File: src/rtl/alu_pkg.sv
// Shared opcodes, flag bit positions and FSM state encodings for the pipelined ALU.
// ALU_MUL_EN adds the MULT state used by the iterative multiplier.
package alu_pkg;
    localparam logic [3:0] OP_ADD = 4'h0;
    localparam logic [3:0] OP_INC = 4'h1;
    localparam logic [3:0] OP_SUB = 4'h2;
    localparam logic [3:0] OP_DEC = 4'h3;
    localparam logic [3:0] OP_AND = 4'h4;
    localparam logic [3:0] OP_OR  = 4'h5;
    localparam logic [3:0] OP_XOR = 4'h6;
    localparam logic [3:0] OP_NOT = 4'h7;
    localparam logic [3:0] OP_ADC = 4'h8;
    localparam logic [3:0] OP_SBC = 4'h9;
    localparam logic [3:0] OP_SHL = 4'hA;
    localparam logic [3:0] OP_SHR = 4'hB;
    localparam logic [3:0] OP_ASR = 4'hC;
    localparam logic [3:0] OP_ROL = 4'hD;
    localparam logic [3:0] OP_ROR = 4'hE;
    localparam logic [3:0] OP_MUL = 4'hF;

    localparam int FLG_N = 3;
    localparam int FLG_Z = 2;
    localparam int FLG_V = 1;
    localparam int FLG_C = 0;

`ifdef ALU_MUL_EN
    typedef enum logic [0:0] {ST_IDLE = 1'b0, ST_MULT = 1'b1} state_e;
`else
    typedef enum logic [0:0] {ST_IDLE = 1'b0} state_e;
`endif
endpackage

File: src/rtl/alu_if.sv
// Request/response bundle between the decoder side (master) and the ALU (slave).
interface alu_if #(parameter int WIDTH = 8);
    logic             in_valid;
    logic             in_ready;
    logic [3:0]       ALU_Sel;
    logic [WIDTH-1:0] A;
    logic [WIDTH-1:0] B;
    logic             out_valid;
    logic             out_ready;
    logic [WIDTH-1:0] Result;
    logic [3:0]       NZVC;

    modport master (output in_valid, ALU_Sel, A, B, out_ready,
                    input  in_ready, out_valid, Result, NZVC);
    modport slave  (input  in_valid, ALU_Sel, A, B, out_ready,
                    output in_ready, out_valid, Result, NZVC);
endinterface

File: src/rtl/alu_comb.sv
// Combinational datapath for opcodes 0-E; opcode F passes A through with flags from A.
import alu_pkg::*;

module alu_comb #(
    parameter int WIDTH = 8
) (
    input  logic [WIDTH-1:0] a_i,
    input  logic [WIDTH-1:0] b_i,
    input  logic             cin_i,
    input  logic [3:0]       sel_i,
    output logic [WIDTH-1:0] result_o,
    output logic [3:0]       nzvc_o
);
    localparam int MSB = WIDTH - 1;

    logic [WIDTH:0]   sum;
    logic [WIDTH-1:0] r;
    logic             c;
    logic             v;

    always_comb begin
        sum = '0;
        r   = a_i;
        c   = 1'b0;
        v   = 1'b0;
        case (sel_i)
            OP_ADD, OP_ADC: begin
                sum = {1'b0, a_i} + {1'b0, b_i} + {{WIDTH{1'b0}}, (sel_i == OP_ADC) & cin_i};
                r   = sum[MSB:0];
                c   = sum[WIDTH];
                v   = (a_i[MSB] == b_i[MSB]) && (r[MSB] != a_i[MSB]);
            end
            OP_SUB, OP_SBC: begin
                // Bit WIDTH of the extended difference is the borrow.
                sum = {1'b0, a_i} - {1'b0, b_i} - {{WIDTH{1'b0}}, (sel_i == OP_SBC) & cin_i};
                r   = sum[MSB:0];
                c   = sum[WIDTH];
                v   = (a_i[MSB] != b_i[MSB]) && (r[MSB] != a_i[MSB]);
            end
            OP_INC: begin
                sum = {1'b0, a_i} + {{WIDTH{1'b0}}, 1'b1};
                r   = sum[MSB:0];
                c   = sum[WIDTH];
                v   = !a_i[MSB] && r[MSB];
            end
            OP_DEC: begin
                sum = {1'b0, a_i} - {{WIDTH{1'b0}}, 1'b1};
                r   = sum[MSB:0];
                c   = sum[WIDTH];
                v   = a_i[MSB] && !r[MSB];
            end
            OP_AND: r = a_i & b_i;
            OP_OR:  r = a_i | b_i;
            OP_XOR: r = a_i ^ b_i;
            OP_NOT: r = ~a_i;
            OP_SHL: begin
                r = {a_i[MSB-1:0], 1'b0};
                c = a_i[MSB];
                v = a_i[MSB] ^ a_i[MSB-1];
            end
            OP_SHR: begin
                r = {1'b0, a_i[MSB:1]};
                c = a_i[0];
            end
            OP_ASR: begin
                r = {a_i[MSB], a_i[MSB:1]};
                c = a_i[0];
            end
            OP_ROL: begin
                r = {a_i[MSB-1:0], a_i[MSB]};
                c = a_i[MSB];
            end
            OP_ROR: begin
                r = {a_i[0], a_i[MSB:1]};
                c = a_i[0];
            end
            default: r = a_i;
        endcase
    end

    assign result_o = r;
    assign nzvc_o   = {r[MSB], r == '0, v, c};
endmodule

File: src/rtl/alu_pipe.sv
// Registered ALU with valid/ready on both sides and a persistent NZVC register.
// ALU_MUL_EN: opcode F runs a shift-add unsigned multiply; otherwise F returns A, flags kept.
import alu_pkg::*;

module alu_pipe #(
    parameter int WIDTH = 8
) (
    input  logic  clk,
    input  logic  reset,
    alu_if.slave  bus
);
    state_e           state_q;
    logic [WIDTH-1:0] result_q;
    logic [3:0]       nzvc_q;
    logic             out_valid_q;
    logic             out_valid_d;

    logic             in_ready;
    logic             accept;
    logic             single_done;
    logic             mul_done;
    logic [WIDTH-1:0] comb_res;
    logic [3:0]       comb_nzvc;

    alu_comb #(.WIDTH(WIDTH)) u_comb (
        .a_i      (bus.A),
        .b_i      (bus.B),
        .cin_i    (nzvc_q[FLG_C]),
        .sel_i    (bus.ALU_Sel),
        .result_o (comb_res),
        .nzvc_o   (comb_nzvc)
    );

    // Result slot may drain and refill on the same edge.
    assign in_ready = !reset && (state_q == ST_IDLE) && (!out_valid_q || bus.out_ready);
    assign accept   = bus.in_valid && in_ready;

`ifdef ALU_MUL_EN
    localparam int CNT_W = $clog2(WIDTH);

    logic [2*WIDTH-1:0] mcand_q;
    logic [2*WIDTH-1:0] acc_q;
    logic [2*WIDTH-1:0] acc_d;
    logic [WIDTH-1:0]   mplier_q;
    logic [CNT_W-1:0]   cnt_q;
    logic               mul_hi;

    assign single_done = accept && (bus.ALU_Sel != OP_MUL);
    assign mul_done    = (state_q == ST_MULT) && (cnt_q == '0);
    assign acc_d       = acc_q + (mplier_q[0] ? mcand_q : '0);
    assign mul_hi      = acc_d[2*WIDTH-1:WIDTH] != '0;
`else
    assign single_done = accept;
    assign mul_done    = 1'b0;
`endif

    assign out_valid_d = (single_done || mul_done) ? 1'b1 :
                         (bus.out_ready ? 1'b0 : out_valid_q);

    always_ff @(posedge clk) begin
        if (reset) begin
            state_q     <= ST_IDLE;
            result_q    <= '0;
            nzvc_q      <= '0;
            out_valid_q <= 1'b0;
`ifdef ALU_MUL_EN
            mcand_q     <= '0;
            acc_q       <= '0;
            mplier_q    <= '0;
            cnt_q       <= '0;
`endif
        end else begin
            out_valid_q <= out_valid_d;
            if (single_done) begin
                result_q <= comb_res;
                if (bus.ALU_Sel != OP_MUL)
                    nzvc_q <= comb_nzvc;
            end
`ifdef ALU_MUL_EN
            case (state_q)
                ST_IDLE: begin
                    if (accept && bus.ALU_Sel == OP_MUL) begin
                        state_q  <= ST_MULT;
                        mcand_q  <= {{WIDTH{1'b0}}, bus.A};
                        mplier_q <= bus.B;
                        acc_q    <= '0;
                        cnt_q    <= CNT_W'(WIDTH - 1);
                    end
                end
                ST_MULT: begin
                    // One multiplier bit per clock; the last bit writes the result.
                    acc_q    <= acc_d;
                    mcand_q  <= mcand_q << 1;
                    mplier_q <= mplier_q >> 1;
                    cnt_q    <= cnt_q - 1'b1;
                    if (cnt_q == '0) begin
                        state_q  <= ST_IDLE;
                        result_q <= acc_d[WIDTH-1:0];
                        nzvc_q   <= {acc_d[WIDTH-1], acc_d[WIDTH-1:0] == '0, mul_hi, mul_hi};
                    end
                end
                default: state_q <= ST_IDLE;
            endcase
`endif
        end
    end

    assign bus.in_ready  = in_ready;
    assign bus.out_valid = out_valid_q;
    assign bus.Result    = result_q;
    assign bus.NZVC      = nzvc_q;
endmodule

File: src/flat_wrapper.sv
// flat-port wrapper written by rule: the top's interface ports become plain ports
module alu_pipe_flat 
#(
    parameter int WIDTH = 8
)
  (clk, reset, bus_in_valid, bus_ALU_Sel, bus_A, bus_B, bus_out_ready, bus_in_ready, bus_out_valid, bus_Result, bus_NZVC);
  alu_if #(.WIDTH(WIDTH)) bus_i ();
  input  logic clk;
  input  logic reset;
  input wire logic [$bits(bus_i.in_valid)-1:0] bus_in_valid;
  input wire logic [$bits(bus_i.ALU_Sel)-1:0] bus_ALU_Sel;
  input wire logic [$bits(bus_i.A)-1:0] bus_A;
  input wire logic [$bits(bus_i.B)-1:0] bus_B;
  input wire logic [$bits(bus_i.out_ready)-1:0] bus_out_ready;
  output wire logic [$bits(bus_i.in_ready)-1:0] bus_in_ready;
  output wire logic [$bits(bus_i.out_valid)-1:0] bus_out_valid;
  output wire logic [$bits(bus_i.Result)-1:0] bus_Result;
  output wire logic [$bits(bus_i.NZVC)-1:0] bus_NZVC;
  assign bus_i.in_valid = bus_in_valid;
  assign bus_i.ALU_Sel = bus_ALU_Sel;
  assign bus_i.A = bus_A;
  assign bus_i.B = bus_B;
  assign bus_i.out_ready = bus_out_ready;
  assign bus_in_ready = bus_i.in_ready;
  assign bus_out_valid = bus_i.out_valid;
  assign bus_Result = bus_i.Result;
  assign bus_NZVC = bus_i.NZVC;
  alu_pipe #(.WIDTH(WIDTH)) u_core (.clk(clk), .reset(reset), .bus(bus_i));
endmodule
File: config.mk
export PLATFORM = asap7
export DESIGN_NAME = alu_pipe_flat
export DESIGN_NICKNAME = d
export VERILOG_FILES = /design/src/rtl/alu_pkg.sv /design/src/rtl/alu_if.sv /design/src/rtl/alu_comb.sv /design/src/rtl/alu_pipe.sv /design/src/flat_wrapper.sv
export SDC_FILE = /design/constraint.sdc
export NUM_CORES = 1
export LEC_CHECK = 0
export BUFFER_PORTS_ARGS = -buffer_cell BUFx2_ASAP7_75t_R
export CORE_MARGIN = 3
export CORE_UTILIZATION = 60
export CORNER = WC
export DETAILED_ROUTE_END_ITERATION = 7
export HOLD_SLACK_MARGIN = 12.0
export MAX_ROUTING_LAYER = M5
export PLACE_DENSITY = 0.83
export SETUP_SLACK_MARGIN = 2.0
export SLEW_MARGIN = 0
export SYNTH_ARGS = -nofsm -noshare
export SYNTH_HDL_FRONTEND = slang
export SYNTH_HIERARCHICAL = 1
export SYNTH_MINIMUM_KEEP_SIZE = 0
export SYNTH_SLANG_ARGS = --single-unit
File: constraint.sdc
# times in ps, capacitances in fF
create_clock -name clk -period 870 [get_ports clk]
set_input_delay 87 -clock clk [delete_from_list [all_inputs] [get_ports clk]]
set_output_delay 87 -clock clk [all_outputs]
set_load 2 [all_outputs]
==> flow_metrics.tcl, run 1 <==
set metrics [dict create \
    timing.hold.worst.class "primary input to flop" \
    worst_setup_hold_path_clk_slew_ps 36 \
    fmax_mhz 1252 \
    fp.coreArea_um2 63.42 \
    end_kind "flop" \
    clock_root_cell "BUFx2_ASAP7_75t_R" \
    rsz0062_at_grt "false" \
    nets 400 \
    total_leakage_power_uw 0.4517 \
    timing.final.setup_violations 0 \
    detailedRoute.firstPassIterationCount 4 \
    clock_tree.htree_level_count 1 \
    numClockSinks 13 \
    avgViaCountPerCell 7.560 \
    setup_tns_final_ps 0 \
    drv_slew 0 \
    critPathMaxStageDelay_ps 78 \
    slowest_stage_cell_on_the_critical_path "DFFHQNx1_ASAP7_75t_R" \
    worst_endpoint_required_time_ps 913 \
    n_antenna_cell 0 \
    wl_um 901 \
    launching_instance_or_port_of_the_critical_path "u_core/bus.NZVC[0]" \
    max_slew_margin_pct 23.40 \
    die_height_um 14.13 \
    die_area_um2 199.5 \
    dominant_synthesized_flop_cell "DFFHQNx1_ASAP7_75t_R" \
    cts_hold_buffers 0 \
    grt_overflow_total 0 \
    report.power.total_uw 65.17 \
    critical_path.startpoint_type "flop" \
    layout_common_cells "BUFx2_ASAP7_75t_R (49), INVx1_ASAP7_75t_R (45), AND3x1_ASAP7_75t_R (22), AO21x1_ASAP7_75t_R (22), OA21x2_ASAP7_75t_R (22)" \
    crit_arrival_ps 841 \
    share_of_synthesized_registers_carrying_an_async_set_or_reset_pct 0 \
    synth_cell_type_count 46 \
    synth_nets 385 \
    detail_route.drc_violations 0 \
    grt_max_degree 20 \
    synth_sequential_area_ratio_pct 9.569 \
    yosys_register_bits 13 \
    num_vias 3228 \
    dp_cells 423 \
    r2r_setup_slack_ps 71 \
    antenna_violating_nets_post_route 0 \
    detail_route.wl_per_cell_um 2.110 \
    cts_buffer_depth 2 \
    timing_worst_setup_path_type "flop to flop" \
    tritoncts "done" \
    postCtsResizedCells 0 \
    powerDensity_mw_per_mm2 1581 \
    synthesis.instances 355 \
    cell_chain_of_the_critical_path "INVx1 > AND3x1 > FAx1 > INVx1 > MAJx2 > MAJx2 > FAx1 > INVx1 > FAx1 > INVx1 > MAJx2 > MAJx2 > XNOR2x2 > OA211x2 > OA211x2 > AND2x4 > AND5x2 > AO21x1" \
    clock_latency_ps 61 \
    initial_utilization_pct 62.46 \
    first_global_vias 2973 \
    yosysWarningCount 34 \
    final.period_utilization_pct 91.79 \
    numCtsBuffers 3 \
    syn-cell-area_um2 39.61 \
    post_synth.cell_area_avg_um2 0.1116 \
    drive_gt1_share_pct 43.36 \
    max-vdd-ir-drop_v 0.0004518 \
    rr_worst_depth 18 \
    wire_length_of_the_first_global_routing_pass_um 1447 \
    synthToLayoutAreaGrowth_pct 4.048 \
    layout_commonest_cell "BUFx2_ASAP7_75t_R" \
    layoutNonFillerInstCount 427 \
    r2r_start "u_core/bus.NZVC[0]" \
    final_hold_viol_count 0 \
    gpl.final_weighted_congestion 0.6148 \
    maxCapViolCount 0 \
    detailedRoute.firstIterationViolations 120 \
    post_detail_place_hpwl_um 731.5 \
    worst-slew-pin-transition_ps 245.1 \
    die_width_um 14.13 \
    number_of_rows_created_at_floorplan 29 \
    run_status "finished, final reports clean" \
    regToRegEndpoint "u_core/bus.NZVC[2]" \
    io-pin-count 38 \
    critical_path_peak_fanout 4 \
    grt.total_usage_pct 7.013 \
    cp-endpoint "u_core/bus.NZVC[2]" \
    io_buffers 37 \
    postCtsSetupRepairBufs 0 \
    finish.utilization_pct 64.99 \
    final.min_clock_period_ps 798.6 \
    final.setup_skew_ps 4.655 \
]
[metrics by stage]
stage               hold WS, ps  setup slack [ps]  instance area [µm²]
floorplan                 95.77             24.31                39.61
global placement          99.51             29.37                40.93
detailed placement        100.8             15.69                40.93
CTS                       60.50             74.17                41.22
global route              58.42             40.31                41.22
finish                    60.52             71.40                41.22
[synth_stat cells, types with 2 or more instances]
| library cell | n | area share [%] |
|---|---|---|
| MAJx2_ASAP7_75t_R | 13 | 4.3 |
| OA21x2_ASAP7_75t_R | 22 | 5.7 |
| AO222x2_ASAP7_75t_R | 2 | 0.88 |
| BUFx3_ASAP7_75t_R | 7 | 1.5 |
| BUFx6f_ASAP7_75t_R | 7 | 2.6 |
| AO21x1_ASAP7_75t_R | 22 | 4.9 |
| OR5x1_ASAP7_75t_R | 2 | 0.59 |
| AO22x1_ASAP7_75t_R | 10 | 3.3 |
| INVx1_ASAP7_75t_R | 45 | 5.0 |
| NOR2x2_ASAP7_75t_R | 3 | 1.1 |
| OR2x2_ASAP7_75t_R | 10 | 2.2 |
| DFFHQNx1_ASAP7_75t_R | 13 | 9.6 |
| FAx1_ASAP7_75t_R | 6 | 3.1 |
| OAI21x1_ASAP7_75t_R | 12 | 3.5 |
| AND3x1_ASAP7_75t_R | 22 | 4.9 |
| AND2x2_ASAP7_75t_R | 15 | 3.3 |
| BUFx4f_ASAP7_75t_R | 4 | 1.2 |
| OR3x1_ASAP7_75t_R | 18 | 4.0 |
| BUFx2_ASAP7_75t_R | 15 | 2.8 |
| OA22x2_ASAP7_75t_R | 2 | 0.74 |
| NOR2x1_ASAP7_75t_R | 11 | 2.4 |
| OA211x2_ASAP7_75t_R | 6 | 1.8 |
| AO221x1_ASAP7_75t_R | 9 | 3.3 |
| AOI21x1_ASAP7_75t_R | 3 | 0.88 |
| AO32x1_ASAP7_75t_R | 4 | 1.2 |
| XNOR2x2_ASAP7_75t_R | 19 | 7.7 |
| AO211x2_ASAP7_75t_R | 2 | 1.2 |
| OAI22x1_ASAP7_75t_R | 2 | 0.74 |
| NAND2x1_ASAP7_75t_R | 11 | 2.4 |
| AND4x1_ASAP7_75t_R | 8 | 2.1 |
| XOR2x2_ASAP7_75t_R | 5 | 2.0 |
| INVx3_ASAP7_75t_R | 2 | 0.37 |
| AOI211x1_ASAP7_75t_R | 3 | 1.3 |
| AND3x2_ASAP7_75t_R | 2 | 0.52 |
| INVx2_ASAP7_75t_R | 2 | 0.29 |
| OR4x1_ASAP7_75t_R | 6 | 1.5 |
[sequential cells by signal, indices dropped and copies added (netlist names)]
register / flops
u_core/bus.NZVC: 4
u_core/bus.Result: 8
u_core/bus.out_valid: 1
[worst min path at each step]
stage | from | to | slack, ps | cells after the start
2_1_floorplan | u_core/bus.Result[5] | u_core/bus.Result[5] | 96 | 2
3_3_place_gp | u_core/bus.Result[3] | u_core/bus.Result[3] | 100 | 2
3_5_place_dp | u_core/bus.Result[0] | u_core/bus.Result[0] | 101 | 2
4_1_cts | bus_in_valid | u_core/bus.out_valid | 61 | 2
5_1_grt | bus_in_valid | u_core/bus.out_valid | 58 | 2
6_report | bus_in_valid | u_core/bus.out_valid | 61 | 2
[layout make-up]
cell class	instances	area [µm²]
clock buffer	4	0.2916
fill	378	22.21
inverter	49	2.231
multi-input combinational	258	29.93
sequential	13	3.791
tap	58	1.691
timing repair buffer	45	3.281
[routing by layer]
layer / vias up / global-route usage, % / wire length [µm] / part of all wire (%)
M7: - / - / 0 / 0
M6: 0 / - / 0 / 0
M5: 0 / 1.630 / 45 / 5.0
M4: 36 / 1.182 / 93 / 10
M3: 216 / 11.76 / 467 / 52
M2: 1724 / 11.19 / 295 / 33
M1: 1252 / - / - / -
[logic make-up after synthesis]
kind of cell             Yosys count  share of synthesized area (%)
buffers and inverters             84                          14.87
XOR/XNOR                          24                          9.717
flip-flops                        13                          9.569
AND/OR/NAND/NOR                  114                          27.94
adder cells (fa/ha/maj)           19                          7.398
AO/OA/AOI/OAI                    101                          30.51
[worst max-delay path: cells and delay by family, from the launching register on]
family          cells  cell delay (ps)
flops               1               78
xor+xnor            1               50
buf+inv             4              126
simple gates        3              120
fa+ha+maj           7              301
compound gates      3              105
[where the power goes]
group	leakage [µW]	switching, µW	internal, µW
combinational	0.411	20.1	20.2
clock	0.00377	4.31	3.62
sequential	0.0368	0.842	15.6
total	0.452	25.2	39.5
Note: power is estimated with default switching activity, not from simulation.
==> run 2, diff against run 1 <==
- ABC_AREA: default -> 1
- CORE_UTILIZATION: 60 -> 61
- PLACE_DENSITY: 0.83 -> 0.84
==> run 2 against run 1 <==
  * Global-route usage increased by 0.24 points
  * Largest cell class unchanged
  * Critical endpoint unchanged
  * Core utilization rose by 2.5 points
  * Register-to-register slack improved by 57 ps
  * Synthesized cell count up 19%
  * Clock power rose by 0.8%
  * Sequential share of layout area shrank 1.5 points
==> flow_metrics.tcl, run 2 <==
set metrics [dict create \
    layout_commonest_cell "NAND2x1_ASAP7_75t_R" \
    rsz0062_at_grt "false" \
    drive_gt1_share_pct 29.02 \
    powerDensity_mw_per_mm2 1359 \
    num-fill-cells 422 \
    synth.largest_area_cell "NAND2x1_ASAP7_75t_R" \
    total_leakage_power_uw 0.5223 \
    p_int_uw 34.46 \
    setup_tns_final_ps 0 \
    synthToLayoutAreaGrowth_pct 4.862 \
    r2r_setup_slack_ps 129 \
    die_height_um 14.79 \
    timing_worst_setup_path_type "primary input to flop" \
    placement.setup.worst_slack_ps 57.37 \
    critical_path.startpoint_type "primary input" \
    max-vdd-ir-drop_v 0.0004061 \
    gpl.final_weighted_congestion 0.6358 \
    die_area_um2 218.6 \
    synthesized_area_fraction_occupied_by_and_or_nand_nor_cells_pct 44.02 \
    postCtsResizedCells 0 \
    crit_arrival_ps 804 \
    layout_common_cells "NAND2x1_ASAP7_75t_R (58), NOR2x1_ASAP7_75t_R (51), INVx1_ASAP7_75t_R (47)" \
    antenna_violating_nets_post_route 0 \
    regToRegEndpoint "u_core/bus.NZVC[2]" \
    tritoncts "done" \
    avgViaCountPerCell 6.843 \
    wl_um 986 \
    wire_length_of_the_first_global_routing_pass_um 1607 \
    number_of_rows_created_at_floorplan 31 \
    critical_path_peak_fanout 7 \
    complex_gate_fraction_of_the_synthesized_area_pct 28.61 \
    max_slew_margin_pct 50.27 \
    grt_overflow_total 0 \
    post_synth.cell_area_avg_um2 0.1116 \
    clock_latency_ps 62 \
    nets 479 \
    share_of_synthesized_registers_carrying_an_async_set_or_reset_pct 0 \
    largest_register_ff_count 8 \
    switching_power_share_of_the_total_pct 47.88 \
    timing.final.setup_violations 0 \
    detailedRoute.firstPassIterationCount 3 \
    total_switching_power_uw 32.13 \
    yosys_register_bits 13 \
    sequentialPowerShare_pct 23.3 \
    grt.total_usage_pct 7.253 \
    synth_adder_area_share_pct 2.601 \
    main_combinational_cell_family_by_area_after_synthesis "simple AND/OR/NAND/NOR gates" \
    timing.hold.worst.class "primary input to flop" \
    num_vias 3490 \
    yosys.area_share.xor_xnor_pct 3.808 \
    detailedRoute.firstIterationViolations 96 \
    clock_tree.htree_level_count 1 \
    rr_worst_depth 19 \
    dominant_synthesized_flop_cell "DFFHQNx1_ASAP7_75t_R" \
    final.min_clock_period_ps 746.6 \
    final_hold_viol_count 0 \
    die_width_um 14.79 \
    yosys-top-cells-area "NAND2x1_ASAP7_75t_R (11%), NOR2x1_ASAP7_75t_R (9.5%), OAI21x1_ASAP7_75t_R (9.2%)" \
    fmax_mhz 1339 \
    first_global_vias 3303 \
    r2r_start "u_core/bus.NZVC[0]" \
    run_status "finished, final reports clean" \
    io_buffers 37 \
    numClockSinks 13 \
    launching_instance_or_port_of_the_critical_path "bus_ALU_Sel[3]" \
    yosys.area.top_type_share_pct 10.77 \
    fp.coreArea_um2 73.22 \
    clock_root_cell "BUFx2_ASAP7_75t_R" \
    worst_setup_hold_path_clk_slew_ps 38 \
    synth_cell_type_count 38 \
    cts_buffer_depth 2 \
    detail_route.wl_per_cell_um 1.933 \
    final.period_utilization_pct 85.82 \
    yosysMostFrequentCell "NAND2x1_ASAP7_75t_R" \
    timing.final.ws_setup_ps 123.4 \
    end_kind "flop" \
    synth_sequential_area_ratio_pct 8.050 \
    p_comb_share_pct 64.8 \
    drv_slew 0 \
    n_antenna_cell 0 \
    synth_nets 452 \
    grt_max_degree 21 \
    initial_utilization_pct 64.32 \
    maxCapViolCount 0 \
    worst-slew-pin-transition_ps 159.1 \
    detail_route.drc_violations 0 \
    power.clock.fraction_pct 11.9 \
    synthesis.instances 422 \
    synth.top_cells.by_count "NAND2x1_ASAP7_75t_R (58), NOR2x1_ASAP7_75t_R (51), INVx1_ASAP7_75t_R (47), OAI21x1_ASAP7_75t_R (37), AOI21x1_ASAP7_75t_R (36)" \
    cts_hold_buffers 0 \
    yosysWarningCount 34 \
    numCtsBuffers 3 \
    final.setup_skew_ps 5.455 \
    postCtsSetupRepairBufs 0 \
    worst_endpoint_required_time_ps 927 \
    holdPathStages 2 \
    cp-endpoint "u_core/bus.NZVC[2]" \
    post_detail_place_hpwl_um 858.7 \
    syn-cell-area_um2 47.09 \
    io-pin-count 38 \
]
## run 2: worst min-delay path by stage
stage	from	endpoint	slack [ps]
after floorplan	u_core/bus.Result[0]	u_core/bus.Result[0]	76
after global placement	u_core/bus.Result[2]	u_core/bus.Result[2]	78
after detailed placement	u_core/bus.Result[5]	u_core/bus.Result[5]	79
after CTS	reset	u_core/bus.NZVC[2]	54
after global routing	reset	u_core/bus.NZVC[2]	52
final	reset	u_core/bus.NZVC[2]	54
## run 2: critical path, stage by stage
cell and delay, ps:
BUFx2_ASAP7_75t_R 49, INVx4_ASAP7_75t_R 25, NOR2x2_ASAP7_75t_R 18, AND3x1_ASAP7_75t_R 33
FAx1_ASAP7_75t_R 32, INVx1_ASAP7_75t_R 34, OA21x2_ASAP7_75t_R 43, OA21x2_ASAP7_75t_R 39
FAx1_ASAP7_75t_R 32, INVx1_ASAP7_75t_R 33, FAx1_ASAP7_75t_R 98, NOR2x1_ASAP7_75t_R 30
NOR3x1_ASAP7_75t_R 30, NAND2x1_ASAP7_75t_R 22, NOR2x1_ASAP7_75t_R 27, NAND3x2_ASAP7_75t_R 28
NOR2x1_ASAP7_75t_R 25, NAND3x1_ASAP7_75t_R 40, NOR3x2_ASAP7_75t_R 25, NAND3x1_ASAP7_75t_R 31
AOI21x1_ASAP7_75t_R 18
## run 2: power by group through the flow
stage	combinational [µW]	clock, µW	sequential (µW)
after global routing	45.7	8.65	15.7
after detailed placement	43.5	0	16.2
after floorplan	39.1	0	16.1
after CTS	43.6	8.07	15.6
final	43.5	8.00	15.6
after global placement	43.0	0	16.2
## run 2: metal layers
layer,wire length [µm],vias up,GRT usage [%]
M1,-,1390,-
M2,336,1843,12.11
M3,493,225,11.63
M4,116,32,1.426
M5,40,0,1.616
M6,0,0,-
M7,0,-,-
## run 2: cell type report
cell class	instances	area (µm²)	area share [%]
Sequential cell	13	3.791	7.676
Inverter	64	3.353	6.791
Multi-Input combinational cell	327	37.22	75.38
Timing Repair Buffer	40	2.916	5.905
Tap cell	62	1.808	3.661
Clock buffer	4	0.2916	0.5905
## run 2: cell families after synthesis
kind of cell	count (synthesis)
simple gates	194
compound gates	116
buf+inv	82
flops	13
xor+xnor	11
fa+ha+maj	6
## run 2: metrics by stage
| stage | instance area, µm² | total power [µW] | util (%) | hold WS, ps | instances |
|---|---|---|---|---|---|
| 3_3_place_gp | 49.09 | 59.12 | 67.05 | 77.72 | 506 |
| 3_5_place_dp | 49.09 | 59.69 | 67.05 | 78.56 | 506 |
| 6_report | 49.38 | 67.10 | 67.44 | 54.04 | 510 |
| 5_1_grt | 49.38 | 70.00 | 67.44 | 52.33 | 510 |
| 2_1_floorplan | 47.09 | 55.18 | - | 75.54 | 422 |
| 4_1_cts | 49.38 | 67.29 | 67.44 | 54.20 | 510 |
